===== src/rtl/fetch_pkg.sv =====
// Shared types for the fetch stage and the decoder.
//   addr_mode_e   : 6502 addressing modes resolved by the fetch stage
//   fetch_state_e : fetch sequencer states
//   instr_len_t   : instruction length in bytes (1..3)
package fetch_pkg;

  typedef enum logic [3:0] {
    IMPL,
    IMM,
    ZPG,
    ZPG_X,
    ZPG_Y,
    ABS,
    ABS_X,
    ABS_Y,
    X_IND,
    IND_Y,
    REL
  } addr_mode_e;

  typedef enum logic [2:0] {
    FETCH,
    OPC,
    LO,
    HI,
    PTR_LO,
    PTR_HI,
    READY
  } fetch_state_e;

  typedef logic [1:0] instr_len_t;

  localparam instr_len_t LEN_1 = 2'd1;
  localparam instr_len_t LEN_2 = 2'd2;
  localparam instr_len_t LEN_3 = 2'd3;

endpackage


===== src/rtl/addr_mode_classify.sv =====
// Combinational 6502 opcode classifier, shared with the decoder.
//   opcode     in  : opcode byte aaabbbcc
//   mode       out : addressing mode
//   length     out : instruction length in bytes
//   index_is_y out : the indexed/indirect-indexed add uses Y rather than X
module addr_mode_classify
  import fetch_pkg::*;
(
  input  logic [7:0]  opcode,
  output addr_mode_e  mode,
  output instr_len_t  length,
  output logic        index_is_y
);

  always_comb begin
    mode = IMPL;
    if (opcode[1:0] == 2'b01) begin
      case (opcode[4:2])
        3'b000:  mode = X_IND;
        3'b001:  mode = ZPG;
        3'b010:  mode = IMM;
        3'b011:  mode = ABS;
        3'b100:  mode = IND_Y;
        3'b101:  mode = ZPG_X;
        3'b110:  mode = ABS_Y;
        default: mode = ABS_X;
      endcase
    end else if (opcode[1:0] == 2'b11) begin
      // Undocumented opcodes: single-byte, the decoder flags them illegal.
      mode = IMPL;
    end else begin
      case (opcode[4:2])
        3'b000:  mode = opcode[7] ? IMM : IMPL;
        3'b001:  mode = ZPG;
        3'b010:  mode = IMPL;
        3'b011:  mode = ABS;  // JMP (ind) 0x6C is fetched as plain abs
        3'b100:  mode = (opcode[1:0] == 2'b00) ? REL : IMPL;
        3'b101:  mode = ZPG_X;
        3'b110:  mode = IMPL;
        default: mode = ABS_X;
      endcase
    end

    // Irregular encodings: JSR, STX/LDX zp,Y and LDX abs,Y.
    if (opcode == 8'h20) mode = ABS;
    if (opcode == 8'h96 || opcode == 8'hB6) mode = ZPG_Y;
    if (opcode == 8'hBE) mode = ABS_Y;
  end

  always_comb begin
    case (mode)
      IMPL:               length = LEN_1;
      ABS, ABS_X, ABS_Y:  length = LEN_3;
      default:            length = LEN_2;
    endcase
  end

  assign index_is_y = (mode == ZPG_Y) || (mode == ABS_Y) || (mode == IND_Y);

endmodule


===== src/rtl/fetch_unit.sv =====
// 6502 instruction fetch and operand-address stage.
// Reads opcode and operand bytes, resolves the effective address and hands
// opcode + address to the decoder on an instruction_ready/instruction_done
// handshake. Owns the PC.
//   clk, reset               : clock, synchronous active-high reset
//   mem_addr/mem_re/mem_rdata: memory read port, data returns one cycle later
//   x_in, y_in               : index register values
//   instruction_out/addr_out : opcode and effective address to the decoder
//   instruction_ready/_done  : decoder handshake
//   pc_load/pc_load_value    : redirect, taken with instruction_done
//   pc_out                   : PC of the held instruction
module fetch_unit
  import fetch_pkg::*;
#(
  parameter int unsigned REG_WIDTH  = 8,
  parameter int unsigned ADDR_WIDTH = 16,
  parameter logic [ADDR_WIDTH-1:0] RESET_PC = '0
) (
  input  logic                  clk,
  input  logic                  reset,
  output logic [ADDR_WIDTH-1:0] mem_addr,
  output logic                  mem_re,
  input  logic [REG_WIDTH-1:0]  mem_rdata,
  input  logic [REG_WIDTH-1:0]  x_in,
  input  logic [REG_WIDTH-1:0]  y_in,
  output logic [REG_WIDTH-1:0]  instruction_out,
  output logic [ADDR_WIDTH-1:0] addr_out,
  output logic                  instruction_ready,
  input  logic                  instruction_done,
  input  logic                  pc_load,
  input  logic [ADDR_WIDTH-1:0] pc_load_value,
  output logic [ADDR_WIDTH-1:0] pc_out
);

  localparam int unsigned PadW = ADDR_WIDTH - REG_WIDTH;

  fetch_state_e          state_q, state_d;
  logic [ADDR_WIDTH-1:0] pc_q, pc_d;
  logic [ADDR_WIDTH-1:0] addr_q, addr_d;
  logic [REG_WIDTH-1:0]  opcode_q, opcode_d;
  logic [REG_WIDTH-1:0]  lo_q, lo_d;
  logic [REG_WIDTH-1:0]  ptr_q, ptr_d;
  logic [REG_WIDTH-1:0]  ptr_lo_q, ptr_lo_d;

  logic [ADDR_WIDTH-1:0] mem_addr_c;
  logic                  mem_re_c;

  logic [REG_WIDTH-1:0]  op_cur;
  logic [REG_WIDTH-1:0]  idx;
  logic [REG_WIDTH-1:0]  zp_sum;
  logic [ADDR_WIDTH-1:0] idx_ext;
  logic [ADDR_WIDTH-1:0] short_ea;
  logic [ADDR_WIDTH-1:0] abs_base;
  logic [ADDR_WIDTH-1:0] ptr_base;

  addr_mode_e mode;
  instr_len_t length;
  logic       index_is_y;

  // In OPC the opcode is still on mem_rdata; classify it there so the
  // operand read can be issued without a bubble.
  assign op_cur = (state_q == OPC) ? mem_rdata : opcode_q;

  addr_mode_classify u_classify (
    .opcode     (op_cur),
    .mode       (mode),
    .length     (length),
    .index_is_y (index_is_y)
  );

  assign idx      = index_is_y ? y_in : x_in;
  assign idx_ext  = {{PadW{1'b0}}, idx};
  assign zp_sum   = mem_rdata + idx;  // wraps inside page zero
  assign abs_base = {mem_rdata, lo_q};
  assign ptr_base = {mem_rdata, ptr_lo_q};

  // Two-byte effective addresses, formed from the operand byte in LO.
  always_comb begin
    case (mode)
      IMM:          short_ea = pc_q + ADDR_WIDTH'(1);
      ZPG:          short_ea = {{PadW{1'b0}}, mem_rdata};
      ZPG_X, ZPG_Y: short_ea = {{PadW{1'b0}}, zp_sum};
      REL:          short_ea = pc_q + ADDR_WIDTH'(2) +
                               {{PadW{mem_rdata[REG_WIDTH-1]}}, mem_rdata};
      default:      short_ea = '0;
    endcase
  end

  always_comb begin
    state_d    = state_q;
    pc_d       = pc_q;
    addr_d     = addr_q;
    opcode_d   = opcode_q;
    lo_d       = lo_q;
    ptr_d      = ptr_q;
    ptr_lo_d   = ptr_lo_q;
    mem_addr_c = '0;
    mem_re_c   = 1'b0;

    case (state_q)
      FETCH: begin
        mem_addr_c = pc_q;
        mem_re_c   = 1'b1;
        state_d    = OPC;
      end
      OPC: begin
        opcode_d = mem_rdata;
        if (mode == IMPL) begin
          addr_d  = '0;
          state_d = READY;
        end else begin
          mem_addr_c = pc_q + ADDR_WIDTH'(1);
          mem_re_c   = 1'b1;
          state_d    = LO;
        end
      end
      LO: begin
        lo_d = mem_rdata;
        if (length == LEN_3) begin
          mem_addr_c = pc_q + ADDR_WIDTH'(2);
          mem_re_c   = 1'b1;
          state_d    = HI;
        end else if (mode == X_IND || mode == IND_Y) begin
          // (zp,X) indexes the pointer; (zp),Y indexes the loaded address.
          ptr_d      = (mode == X_IND) ? zp_sum : mem_rdata;
          mem_addr_c = {{PadW{1'b0}}, ptr_d};
          mem_re_c   = 1'b1;
          state_d    = PTR_LO;
        end else begin
          addr_d  = short_ea;
          state_d = READY;
        end
      end
      HI: begin
        addr_d  = (mode == ABS) ? abs_base : abs_base + idx_ext;
        state_d = READY;
      end
      PTR_LO: begin
        ptr_lo_d   = mem_rdata;
        mem_addr_c = {{PadW{1'b0}}, ptr_q + REG_WIDTH'(1)};
        mem_re_c   = 1'b1;
        state_d    = PTR_HI;
      end
      PTR_HI: begin
        addr_d  = (mode == IND_Y) ? ptr_base + idx_ext : ptr_base;
        state_d = READY;
      end
      READY: begin
        if (instruction_done) begin
          pc_d    = pc_load ? pc_load_value : pc_q + ADDR_WIDTH'(length);
          state_d = FETCH;
        end
      end
      default: state_d = FETCH;
    endcase
  end

  always_ff @(posedge clk) begin
    if (reset) begin
      state_q  <= FETCH;
      pc_q     <= RESET_PC;
      addr_q   <= '0;
      opcode_q <= '0;
      lo_q     <= '0;
      ptr_q    <= '0;
      ptr_lo_q <= '0;
    end else begin
      state_q  <= state_d;
      pc_q     <= pc_d;
      addr_q   <= addr_d;
      opcode_q <= opcode_d;
      lo_q     <= lo_d;
      ptr_q    <= ptr_d;
      ptr_lo_q <= ptr_lo_d;
    end
  end

  // While reset is held the state register already reads FETCH; keep the
  // memory port quiet until reset is released.
  assign mem_re            = mem_re_c & ~reset;
  assign mem_addr          = reset ? '0 : mem_addr_c;
  assign instruction_out   = opcode_q;
  assign addr_out          = addr_q;
  assign instruction_ready = (state_q == READY);
  assign pc_out            = pc_q;

endmodule


===== config.mk =====
export PLATFORM = asap7
export DESIGN_NAME = fetch_unit
export DESIGN_NICKNAME = d
export VERILOG_FILES = /design/src/rtl/fetch_pkg.sv /design/src/rtl/addr_mode_classify.sv /design/src/rtl/fetch_unit.sv
export SDC_FILE = /design/constraint.sdc
export NUM_CORES = 1
export LEC_CHECK = 0
export ABC_AREA = 1
export ABC_CLOCK_PERIOD_IN_PS = 795
export BUFFER_PORTS_ARGS = -buffer_cell BUFx4_ASAP7_75t_R
export CAP_MARGIN = 25
export CORE_ASPECT_RATIO = 1.75
export CORE_UTILIZATION = 50
export CORNER = BC
export DETAILED_ROUTE_END_ITERATION = 10
export PLACE_DENSITY = 0.67
export REMOVE_ABC_BUFFERS = 1
export SYNTH_ARGS = -nofsm -noshare
export SYNTH_HDL_FRONTEND = slang
export SYNTH_HIERARCHICAL = 1
export SYNTH_MINIMUM_KEEP_SIZE = 0
export SYNTH_SLANG_ARGS = --single-unit
export TNS_END_PERCENT = 50

===== constraint.sdc =====
# times in ps, capacitances in fF
create_clock -name clk -period 795 [get_ports clk]
set_clock_uncertainty 20 [all_clocks]
set_input_delay 79.5 -clock clk [delete_from_list [all_inputs] [get_ports clk]]
set_output_delay 79.5 -clock clk [all_outputs]
set_load 2 [all_outputs]

### After elaboration in Yosys (flattened, before gate mapping)

Cells that the tools add are included.

| storage, ports and cells | value |
|---|---|
| register bits after elaboration | 67 |
| logic and storage cells | 103 |
| input port bits | 44 |
| output and inout port bits | 58 |

| cells by class | value |
|---|---|
| reduce and logical (&&, ||, !) cells | 17 |
| bitwise gates (word level) | 3 |
| $add $sub $neg | 8 |
| eq/ne operators | 33 |
| muxes and demuxes | 35 |

Operators with widths:

| operator | number |
|---|---|
| case mux 16 bit (4 select lines) | 3 |
| two-way mux 16 bit | 9 |
| adder 16 x 8 -> 16 bit | 2 |
| two-way mux 8 bit | 4 |
| case mux 4 bit (7 select lines) | 1 |
| equality test 8 bit, second input constant | 3 |
| two-way mux 4 bit | 6 |
| case mux 4 bit (6 select lines) | 1 |
| equality test 3 bit, second input constant | 6 |
| case mux 3 bit (6 select lines) | 1 |
| adder 16 x 1 -> 16 bit, second input constant | 1 |
| adder 16 bit | 1 |
| adder 16 x 2 -> 16 bit | 1 |
| adder 16 x 2 -> 16 bit, second input constant | 1 |
| equality test 4 x 3 -> 1 bit, second input constant | 4 |
| equality test 3 x 2 -> 1 bit, second input constant | 4 |
| equality test 4 bit, second input constant | 3 |
| two-way mux 3 bit | 3 |
| adder 8 x 1 -> 8 bit, second input constant | 1 |
| adder 8 bit | 1 |
| equality test 4 x 2 -> 1 bit, second input constant | 2 |
| equality test 8 x 6 -> 1 bit, second input constant | 1 |
| OR reduction 2 bit | 4 |
| equality test 3 x 1 -> 1 bit, second input constant | 2 |
| other kinds (20) | 31 |

### Longest topological paths before layout

Gate-level depths: netlist of the first run.

| logic depth | value |
|---|---|
| depth after elaboration | 20 |
| gate-level depth with buffers | 31 |
| mapped depth without buffers | 27 |

### Cells and area by module

Netlist of the first run, hierarchy kept.

Modules (own cells, without submodules):

| module | area each (µm²) | times used | cells an instance | sequential area each (µm²) |
|---|---|---|---|---|
| fetch_unit | 116.888 | 1 | 1064 | 19.537 |
| addr_mode_classify | 6.153 | 1 | 57 | 0.000 |

### Worst setup path before layout of the first run

Ideal clock, no wire load.

| path | value |
|---|---|
| path kind | register to output |
| start point | reg state_q[0] |
| end point | out mem_addr[7] |
| setup slack | 148.9 ps |
| data arrival time | 546.6 ps |
| buffers on the path | 5 |
| required time | 695.5 ps |
| stages on the path, launching flop included | 30 |
| cell sequence | DFFHQNx1 BUFx2 INVx1 AND3x1 BUFx3 BUFx2 NOR2x1 AO21x1 INVx8 NOR2x2 NAND3x2 INVx2 OAI21x1 AND2x2 OAI21x1 BUFx6f AND2x2 AO21x1 BUFx2 NAND2x1 FAx1 INVx1 FAx1 NAND2x1 AOI21x1 AO21x1 AO21x1 AND2x2 AO21x1 AOI21x1 |

| on the way | value |
|---|---|
| word-level cells in the longest chain between the ends | 20 |
| elaborated cells on any way between the ends | 51 |
| classes of those cells | 1 x add/sub; 22 x eq/ne; 18 x mux; 10 x reduce/logical |

Ends and longest elaborated chain:

| item | line | text |
|---|---|---|
| start: declaration | fetch_unit.sv:37 | `fetch_state_e state_q, state_d;` |
| start signal: assignment | fetch_unit.sv:168 | `state_q <= state_d;` |
| equality test 3 x 1 -> 1 bit (*) | fetch_unit.sv:62 | `assign op_cur = (state_q == OPC) ? mem_rdata : opcode_q;` |
| two-way mux 8 bit (*) | -- |  |
| net op_cur[2] | fetch_unit.sv:48 | `logic [REG_WIDTH-1:0] op_cur;` |
| equality test 3 x 2 -> 1 bit / equality test 3 bit (equally long branches) | addr_mode_classify.sv:18, addr_mode_classify.sv:32 |  |
| OR reduction 2 bit (no source line) | -- |  |
| case mux 4 bit (6 select lines) | addr_mode_classify.sv:32 | `case (opcode[4:2])` |
| two-way mux 4 bit | addr_mode_classify.sv:28 | `end else if (opcode[1:0] == 2'b11) begin` |
| two-way mux 4 bit | addr_mode_classify.sv:17 | `if (opcode[1:0] == 2'b01) begin` |
| [... 3 more ...] | -- |  |
| net mode[0] | fetch_unit.sv:56 | `addr_mode_e mode;` |
| [... 3 more ...] | -- |  |
| net index_is_y | fetch_unit.sv:58 | `logic index_is_y;` |
| two-way mux 8 bit (*) | fetch_unit.sv:71 | `assign idx = index_is_y ? y_in : x_in;` |
| adder 8 bit (*) | fetch_unit.sv:73 | `assign zp_sum = mem_rdata + idx;` |
| two-way mux 8 bit (*) | fetch_unit.sv:125 | `ptr_d = (mode == X_IND) ? zp_sum : mem_rdata;` |
| two-way mux 8 bit (*) | fetch_unit.sv:123 | `end else if (mode == X_IND \|\| mode == IND_Y) begin` |
| two-way mux 16 bit (*) | fetch_unit.sv:119 | `if (length == LEN_3) begin` |
| case mux 16 bit (4 select lines) (*) | fetch_unit.sv:100 | `case (state_q)` |
| two-way mux 16 bit (*) | fetch_unit.sv:181 | `assign mem_addr = reset ? '0 : mem_addr_c;` |
| end: declaration | fetch_unit.sv:21 | `output logic [ADDR_WIDTH-1:0] mem_addr,` |

The timed path passes the listed nets; every way through them passes the cells marked *.

### Worst setup path after layout of the first run

| path | value |
|---|---|
| start point | reg state_q[0] |
| end point | out mem_addr[7] |

| on the way | value |
|---|---|
| elaborated cells on any way between the ends | 51 |
| classes of those cells | 1 x add/sub; 22 x eq/ne; 18 x mux; 10 x reduce/logical |

RTL lines:

| item | line | text |
|---|---|---|
| equality test 3 x 1 -> 1 bit (*) | fetch_unit.sv:62 |  |
| two-way mux 8 bit (*) | -- |  |
| net op_cur[0] | fetch_unit.sv:48 |  |
| equality test 2 bit | addr_mode_classify.sv:28 |  |
| two-way mux 4 bit | addr_mode_classify.sv:28 |  |
| two-way mux 4 bit | addr_mode_classify.sv:17 |  |
| two-way mux 4 bit | addr_mode_classify.sv:45 | `if (opcode == 8'h20) mode = ABS;` |
| two-way mux 4 bit | addr_mode_classify.sv:46 | `if (opcode == 8'h96 \|\| opcode == 8'hB6) mode = ZPG_Y;` |
| [... 1 more ...] | -- |  |
| net mode[0] | fetch_unit.sv:56 |  |
| [... 3 more ...] | -- |  |
| net index_is_y | fetch_unit.sv:58 |  |
| two-way mux 8 bit (*) | fetch_unit.sv:71 |  |
| adder 8 bit (*) | fetch_unit.sv:73 |  |
| two-way mux 8 bit (*) | fetch_unit.sv:125 |  |
| two-way mux 8 bit (*) | fetch_unit.sv:123 |  |
| two-way mux 16 bit (*) | fetch_unit.sv:119 |  |
| case mux 16 bit (4 select lines) (*) | fetch_unit.sv:100 |  |
| two-way mux 16 bit (*) | fetch_unit.sv:181 |  |

Marks and branches as above.

==> flow_metrics.tcl, run 1 <==
set metrics [dict create \
    p_leak_uw 0.0923 \
    die_area_um2 315 \
    startpoint "state_q[0]" \
    routed_via_density 7.29 \
    synth_top_area_share_pct 15.9 \
    cts_setup_buffers 0 \
    crit_end "mem_addr[7]" \
    clk_pin_slew_ps 20 \
    antenna_left 0 \
    p_per_area_nw_per_um2 7330 \
    synth_top_area_cell "DFFHQNx1" \
    area_growth_pct 10.1 \
    finalPower_uw 993 \
    crit_family "compound AO/OA/AOI/OAI gates" \
    synth_comb_area_leader "compound AO/OA/AOI/OAI gates" \
    crit_path_max_fanout 17 \
    gp_congestion 0.618 \
    yosys.area_share.simple_pct 29.3 \
    crit_type "reg -> out" \
    synth_compound_area_share_pct 35.3 \
    dieWidth_um 13.9 \
    critPathLaunchType "register" \
    r2r_cells 21 \
    grt-busiest-layer "M3" \
    hpwl_um 2590 \
    grt_use_m2_pct 22.2 \
    syn_inst 1121 \
    rr_endpoint "addr_out[7]" \
    async_flop_share_pct 0 \
    final_layout_size_suffix_gt1_share_pct 31.9 \
    drcViolationCount 0 \
    cts_resized 0 \
    cts_tree "built" \
    rr_startpoint "state_q[0]" \
    synth.ff_latch_count 67 \
    wl_per_cell_um 2.39 \
    hold_viol_final 0 \
    setup_violations 0 \
    grt_use_total_pct 12.4 \
    netlist_area_um2 123 \
    synthFlopType "DFFHQNx1" \
    yosys-top-cells-area "DFFHQNx1 16%, AO21x1 8.2%, NAND2x1 8.2%" \
    grt_use_m4_pct 1.79 \
    period_needed_ps 764 \
    dr.pass1.iters 4 \
    grtUsagem3_pct 31.1 \
    rrSetupSlack_ps 124 \
    grt_pass1_wl_um 4820 \
    fin_tns_setup_ps 0 \
    slowest_stage "AND3x1" \
    synthXorXnorAreaFrac_pct 7.84 \
    initial_core_util_pct 50.7 \
    synth_fa_ha_area_share_pct 1.98 \
    utilization_pct 55.8 \
    clock_latency_ps 50 \
    min_path_type "reg -> reg" \
    grt_pass1_vias 9198 \
    final_common_cell "INVx1" \
    grt_overflow_total 0 \
    relSlewSlack_pct 33.8 \
    worst-path-buf-inv 5 \
    crit_top_cell "AO21x1" \
    crit_required_ps 696 \
    grt_max_degree 46 \
    critPathArrivalTime_ps 664 \
    cts-root-to-sink-buffers 2 \
    final_nets 1230 \
    final_cell_mix "138 x INVx1, 115 x AO21x1, 115 x NAND2x1" \
    holdBufCountCts 0 \
    maxCapViolations 0 \
    pre_cts_slack_ps 93.4 \
    synth.distinct_cells 43 \
    cp-end-kind "output port" \
    ir_worst_vdd_uv 2090 \
    io_pins 102 \
    clock-root-buffer "BUFx4" \
    worst-path-stages 26 \
    slew_viol_final 0 \
    diodes 0 \
    io_buffers 101 \
    rsz0062_at_grt "no" \
    max_stage_delay_ps 64 \
    dr_total_vias 9712 \
    place_inst 1317 \
    seq_area_frac_synth_pct 15.9 \
    avgSynthCellArea_um2 0.110 \
    placementRows 76 \
    die_y_um 22.8 \
    core_area_um2 243 \
    drt-initial-drc-count 134 \
    fin_crit_sh_pct 96.0 \
    clock_sink_count 67 \
    ys.warnings.count 33 \
    wl_um 3190 \
    status "complete, no violations" \
    htree_levels 3 \
    worstMarginPinSlew_ps 212 \
    setup_slack_ps 31.5 \
    max_freq_ghz 1.31 \
    cts_buffers 9 \
    final_cells 1333 \
]
## logic make-up (layout without fill, tap and decap cells)
group,after synthesis,after routing
and+or+nand+nor,370,370
xor gates and xnor gates,60,60
DFF,67,67
adders and majority gates,13,13
buffers and inverters,211,271
AOI/OAI and AO/OA,400,400
## cells in the mapped netlist (all sizes together) (14+ instances only)
| library cell | number |
|---|---|
| OA211 | 14 |
| AO32 | 18 |
| OAI21 | 67 |
| NAND3 | 23 |
| AND3 | 32 |
| AO21 | 115 |
| INV | 151 |
| OA21 | 79 |
| AOI21 | 81 |
| AND2 | 61 |
| XOR2 | 55 |
| DFFHQN | 67 |
| NOR2 | 115 |
| BUF | 60 |
| NAND2 | 123 |
## worst min-delay path by stage
stage,start,end,depth (start not counted)
after floorplan,addr_out[0],addr_out[0],1
after global placement,addr_out[0],addr_out[0],1
after detailed placement,addr_out[2],addr_out[2],1
after CTS,addr_out[2],addr_out[2],1
after global routing,addr_out[2],addr_out[2],1
final,addr_out[2],addr_out[2],1
## state kept, by name, indices dropped and copies added, names as in the netlist
signal	flops
lo_q	8
ptr_lo_q	8
addr_out	16
pc_out	16
ptr_q	8
state_q	3
instruction_out	8
## layout make-up
cell class / instances / area [um2]
clock buffer: 13 / 2.14
multi-input combinational: 843 / 91.6
tap: 152 / 4.43
timing repair buffer: 104 / 10.6
inverter: 151 / 6.93
clock inverter: 3 / 0.248
sequential: 67 / 19.5
fill: 1422 / 107
## layer usage
metal / routed length, um / vias up / part of all wire, %
M7: 0 / - / 0
M6: 3 / 0 / 0.094
M5: 111 / 2 / 3.5
M4: 197 / 89 / 6.2
M3: 1870 / 477 / 58
M2: 1010 / 5335 / 32
M1: - / 3809 / -
## power breakdown
part	switching, uW	total [uW]	leakage (uW)	internal, uW
Combinational	389	659	0.0792	270
Sequential	24.8	205	0.0110	180
Clock	55.3	129	0.00209	74.0
## through the flow
step | area (um2) | hold slack (ps)
after floorplan | 118 | 18.8
after global placement | 133 | 20.5
after detailed placement | 133 | 20.6
after CTS | 135 | 21.1
after global routing | 135 | 22.7
final | 135 | 20.9
No activity file was read; power rests on OpenSTA's default activity.
==> run 2: changes to the inputs <==
--- a/config.mk
+++ b/config.mk
@@ -14,6 +14,7 @@
 export CORNER = BC
 export DETAILED_ROUTE_END_ITERATION = 10
 export PLACE_DENSITY = 0.67
+export RECOVER_POWER = 100
 export REMOVE_ABC_BUFFERS = 1
 export SYNTH_ARGS = -nofsm -noshare
 export SYNTH_HDL_FRONTEND = slang
==> flow_metrics.tcl, run 2 (synthesis results as in run 1) <==
set metrics [dict create \
    routed_via_density 7.32 \
    die_area_um2 315 \
    crit_type "reg -> out" \
    min_path_type "reg -> reg" \
    swShare_pct 47.1 \
    fin_tns_setup_ps 0 \
    drt-initial-drc-count 128 \
    core_area_um2 243 \
    clock-root-buffer "BUFx4" \
    initial_core_util_pct 50.7 \
    final_common_cell "INVx1" \
    internal_power_uw 524 \
    dr_total_vias 9756 \
    grt_pass1_vias 9198 \
    cts_tree "built" \
    wl_per_cell_um 2.39 \
    power_switching_uw 466 \
    nFillCells 1427 \
    cp-end-kind "output port" \
    crit_required_ps 696 \
    p_comb_share_pct 66.2 \
    rr_startpoint "state_q[0]" \
    critPathLaunchType "register" \
    cts_resized 0 \
    p_per_area_nw_per_um2 7320 \
    whs_ps 20.9 \
    htree_levels 3 \
    final_layout_size_suffix_gt1_share_pct 31.4 \
    placementRows 76 \
    critPathArrivalTime_ps 667 \
    dr.pass1.iters 6 \
    io_buffers 101 \
    max_stage_delay_ps 64 \
    grt_use_total_pct 12.4 \
    crit_end "mem_addr[7]" \
    hpwl_um 2590 \
    gp_congestion 0.618 \
    top_layer "M5" \
    relSlewSlack_pct 30.2 \
    grt_max_degree 46 \
    dieWidth_um 13.9 \
    slew_viol_final 0 \
    io_pins 102 \
    crit_top_cell "AO21x1" \
    setup_violations 0 \
    die_y_um 22.8 \
    clk_pin_slew_ps 20 \
    hold_viol_final 0 \
    rr_endpoint "addr_out[7]" \
    status "complete, no violations" \
    grt_pass1_wl_um 4820 \
    clock_latency_ps 51 \
    ir_worst_vdd_uv 2090 \
    antenna_left 0 \
    fin_crit_sh_pct 96.5 \
    p_seq_share_pct 20.7 \
    drcViolationCount 0 \
    p_leak_uw 0.0919 \
    route.m4.wl_um 203 \
    cts-root-to-sink-buffers 2 \
    maxCapViolations 0 \
    final_cell_mix "140 x INVx1, 117 x NAND2x1, 115 x AO21x1" \
    slowest_stage "AND3x1" \
    rsz0062_at_grt "no" \
    cts_setup_buffers 0 \
    startpoint "state_q[0]" \
    r2r_cells 21 \
    clock_sink_count 67 \
    worstMarginPinSlew_ps 223 \
    wl_m2_um 1010 \
    final_nets 1230 \
    wl_m3_um 1860 \
    max_freq_ghz 1.30 \
    wl_um 3190 \
    period_needed_ps 767 \
    pwr-share-clk_pct 13.1 \
    cts_buffers 9 \
    holdBufCountCts 0 \
    finalPower_uw 989 \
    grt_overflow_total 0 \
    crit_path_max_fanout 17 \
    diodes 0 \
    area_growth_pct 9.81 \
    regArea_um2 19.5 \
    rrSetupSlack_ps 110 \
    multi_input_area_um2 91.3 \
]
==> run 2: cell types whose count changed in the layout (fill, tap and decap cells not counted), moves of 2 or more <==
| cell | previous run | this run |
|---|---|---|
| NAND2x1 | 115 | 117 |
| BUFx2 | 0 | 3 |
| BUFx3 | 3 | 1 |
| INVx2 | 10 | 8 |
| INVx1 | 138 | 140 |
| NAND2x2 | 8 | 6 |
==> run 2: worst min path at each step <==
stage,from,endpoint,slack (ps),depth (start not counted)
2_1_floorplan,addr_out[0],addr_out[0],19,1
3_3_place_gp,addr_out[0],addr_out[0],21,1
3_5_place_dp,addr_out[2],addr_out[2],21,1
4_1_cts,addr_out[2],addr_out[2],21,1
5_1_grt,addr_out[2],addr_out[2],23,1
6_report,addr_out[2],addr_out[2],21,1
==> run 2: critical path, delay by kind of cell, from the launching register on <==
family | cells | cell delay, ps
AOI/OAI and AO/OA | 10 | 211
adders and majority gates | 2 | 44
buffers and inverters | 5 | 103
DFF | 1 | 56
and+or+nand+nor | 9 | 191
==> run 2: routing by layer <==
layer / vias to the layer above / global-route usage (%)
M1: 3810 / -
M2: 5366 / 22.2
M3: 474 / 31.1
M4: 106 / 1.79
M5: 0 / 4.11
M6: 0 / 0
M7: - / 0
==> run 2: final cells by class <==
cell class	count	share of cell area, %
Multi-Input combinational cell	843	67.6
Sequential cell	67	14.5
Timing Repair Buffer	104	7.78
Inverter	151	5.10
Tap cell	152	3.28
Clock buffer	13	1.59
Clock inverter	3	0.183
==> run 2: power by group through the flow <==
stage	clock network [uW]	registers (uW)	logic [uW]
final	130	205	655
after global routing	134	207	679
after CTS	131	205	657
after detailed placement	0	211	655
after global placement	0	210	654
after floorplan	0	207	536
==> run 2: metrics by stage <==
| step | util [%] | cells | cell area (um2) | setup WS, ps |
|---|---|---|---|---|
| after floorplan | - | 1061 | 118 | 120 |
| after CTS | 55.8 | 1333 | 135 | 33.1 |
| after global routing | 55.7 | 1333 | 135 | 4.24 |
| after global placement | 54.8 | 1317 | 133 | 102 |
| final | 55.7 | 1333 | 135 | 28.1 |
| after detailed placement | 54.8 | 1317 | 133 | 93.4 |
==> run 3: changes to the inputs <==
--- a/config.mk
+++ b/config.mk
@@ -5,7 +5,6 @@
 export SDC_FILE = /design/constraint.sdc
 export NUM_CORES = 1
 export LEC_CHECK = 0
-export ABC_AREA = 1
 export ABC_CLOCK_PERIOD_IN_PS = 795
 export BUFFER_PORTS_ARGS = -buffer_cell BUFx4_ASAP7_75t_R
 export CAP_MARGIN = 25
==> flow_metrics.tcl, run 3 <==
set metrics [dict create \
    status "complete, no violations" \
    grt_pass1_wl_um 4780 \
    htree_levels 3 \
    wl_um 3130 \
    synthFlopType "DFFHQNx1" \
    placementRows 74 \
    ys.warnings.count 33 \
    area_growth_pct 9.57 \
    io_pins 102 \
    rrSetupSlack_ps 161 \
    yosys-top-cells-area "DFFHQNx1 17%, XNOR2x2 10%, OA21x2 6.3%" \
    clk_pin_slew_ps 19 \
    hpwl_um 2420 \
    netlist_area_um2 118 \
    dr_total_vias 9598 \
    period_needed_ps 765 \
    diodes 0 \
    hold_viol_final 0 \
    core_area_um2 231 \
    syn_inst 1026 \
    drt-initial-drc-count 229 \
    dr.pass1.iters 4 \
    final_layout_size_suffix_gt1_share_pct 44.0 \
    clock_sink_count 67 \
    seq_area_frac_synth_pct 16.6 \
    gp_congestion 0.603 \
    io_buffers 101 \
    grt_use_total_pct 12.6 \
    relSlewSlack_pct 52.1 \
    wl_per_cell_um 2.56 \
    grt_overflow_total 0 \
    avgSynthCellArea_um2 0.115 \
    synth.distinct_cells 50 \
    die_y_um 22.3 \
    slew_viol_final 0 \
    crit_path_max_fanout 12 \
    grt_max_degree 39 \
    min_path_type "reg -> reg" \
    clock_latency_ps 52 \
    maxCapViolations 0 \
    p_per_area_nw_per_um2 10000 \
    clock-root-buffer "BUFx4" \
    drcViolationCount 0 \
    async_flop_share_pct 0 \
    critPathArrivalTime_ps 666 \
    worstMarginPinSlew_ps 153 \
    yosys-top-cells-count "102 x INVx1, 76 x XNOR2x2, 73 x OA21x2, 70 x AO21x1, 70 x NAND2x1" \
    antenna_left 0 \
    whs_ps 23.2 \
    final_common_cell "BUFx4" \
    fin_crit_sh_pct 96.2 \
    utilization_pct 56.0 \
    fin_tns_setup_ps 0 \
    routed_via_density 7.87 \
    place_area_um2 127 \
    crit_required_ps 696 \
    synth.ff_latch_count 67 \
    ir_worst_vdd_uv 3280 \
    cts_setup_buffers 0 \
    cts_buffers 9 \
    synthMostInstantiatedCell "INVx1" \
    die_area_um2 304 \
    synth_top_area_share_pct 16.6 \
    final_cell_mix "109 x BUFx4, 101 x INVx1, 76 x XNOR2x2" \
    design_area_um2 129 \
    dieWidth_um 13.6 \
    rsz0062_at_grt "no" \
    cts-root-to-sink-buffers 2 \
    critPathLaunchType "register" \
    initial_core_util_pct 51.1 \
    p_leak_uw 0.0915 \
    grt_pass1_vias 8992 \
    final_nets 1121 \
    setup_violations 0 \
    synth_top_area_cell "DFFHQNx1" \
    crit_type "reg -> out" \
    max_freq_ghz 1.31 \
    cp-end-kind "output port" \
    cts_tree "built" \
]
-- run 3: where the power goes --
part           switching (uW)  internal (uW)
registers                19.7            172
logic                     505            453
clock network            55.3           88.5
-- run 3: critical path: stages (launching register included) --
cell and delay, ps:
DFFHQNx1 41, INVx1 18, OR3x2 38, INVx2 21, OA21x2 30, INVx2 15
AND3x1 16, OR3x1 20, OA31x2 19, OA21x2 29, AO32x1 33, BUFx3 24
AND2x2 19, AO21x1 30, NAND2x1 18, FAx1 21, INVx1 16, FAx1 22
MAJx2 29, MAJx2 23, MAJx2 21, MAJx2 20, XNOR2x2 20, AO21x1 19
NAND2x1 10, AOI21x1 9, BUFx4 26
-- run 3: what timing repair did --
action,in CTS,in global routing
hold buffers,0,0
resized for setup,0,2
setup endpoints to repair,0,1
-- run 3: routing by layer --
metal | part of all wire [%] | global-route usage [%] | wire length (um)
M2 | 32 | 23.9 | 995
M3 | 57 | 29.9 | 1790
M4 | 8.0 | 3.14 | 251
M5 | 2.8 | 3.23 | 88
M6 | 0 | 0 | 0
M7 | 0 | 0 | 0
-- run 3: logic make-up after synthesis --
kind of cell / after synthesis / share of synthesized area [%]
simple gates: 346 / 27.3
flops: 67 / 16.6
compound gates: 321 / 31.8
buf+inv: 181 / 9.22
xor+xnor: 86 / 11.7
fa+ha+maj: 25 / 3.40
-- run 3: area by class of cell --
type,instances,area (um2)
Multi-Input combinational cell,778,87.3
Tap cell,148,4.32
Inverter,105,4.67
Sequential cell,67,19.5
Clock inverter,2,0.175
Clock buffer,14,2.54
Fill cell,1317,102
Timing Repair Buffer,106,10.7
-- run 3: worst paths after layout --
check | start | end | depth (start not counted)
worst max-delay path | state_q[1] | mem_addr[7] | 26
worst min-delay path | addr_out[14] | addr_out[14] | 1
worst max register to register | state_q[1] | addr_out[7] | 25
worst min register to register | addr_out[14] | addr_out[14] | 1
-- run 3: through the flow --
step,worst slack [ps],total power [uW],cells
CTS,10.9,1290,1220
global placement,76.2,1140,1204
finish,29.9,1290,1220
floorplan,74.9,996,950
global route,6.66,1330,1220
detailed placement,69.2,1150,1204
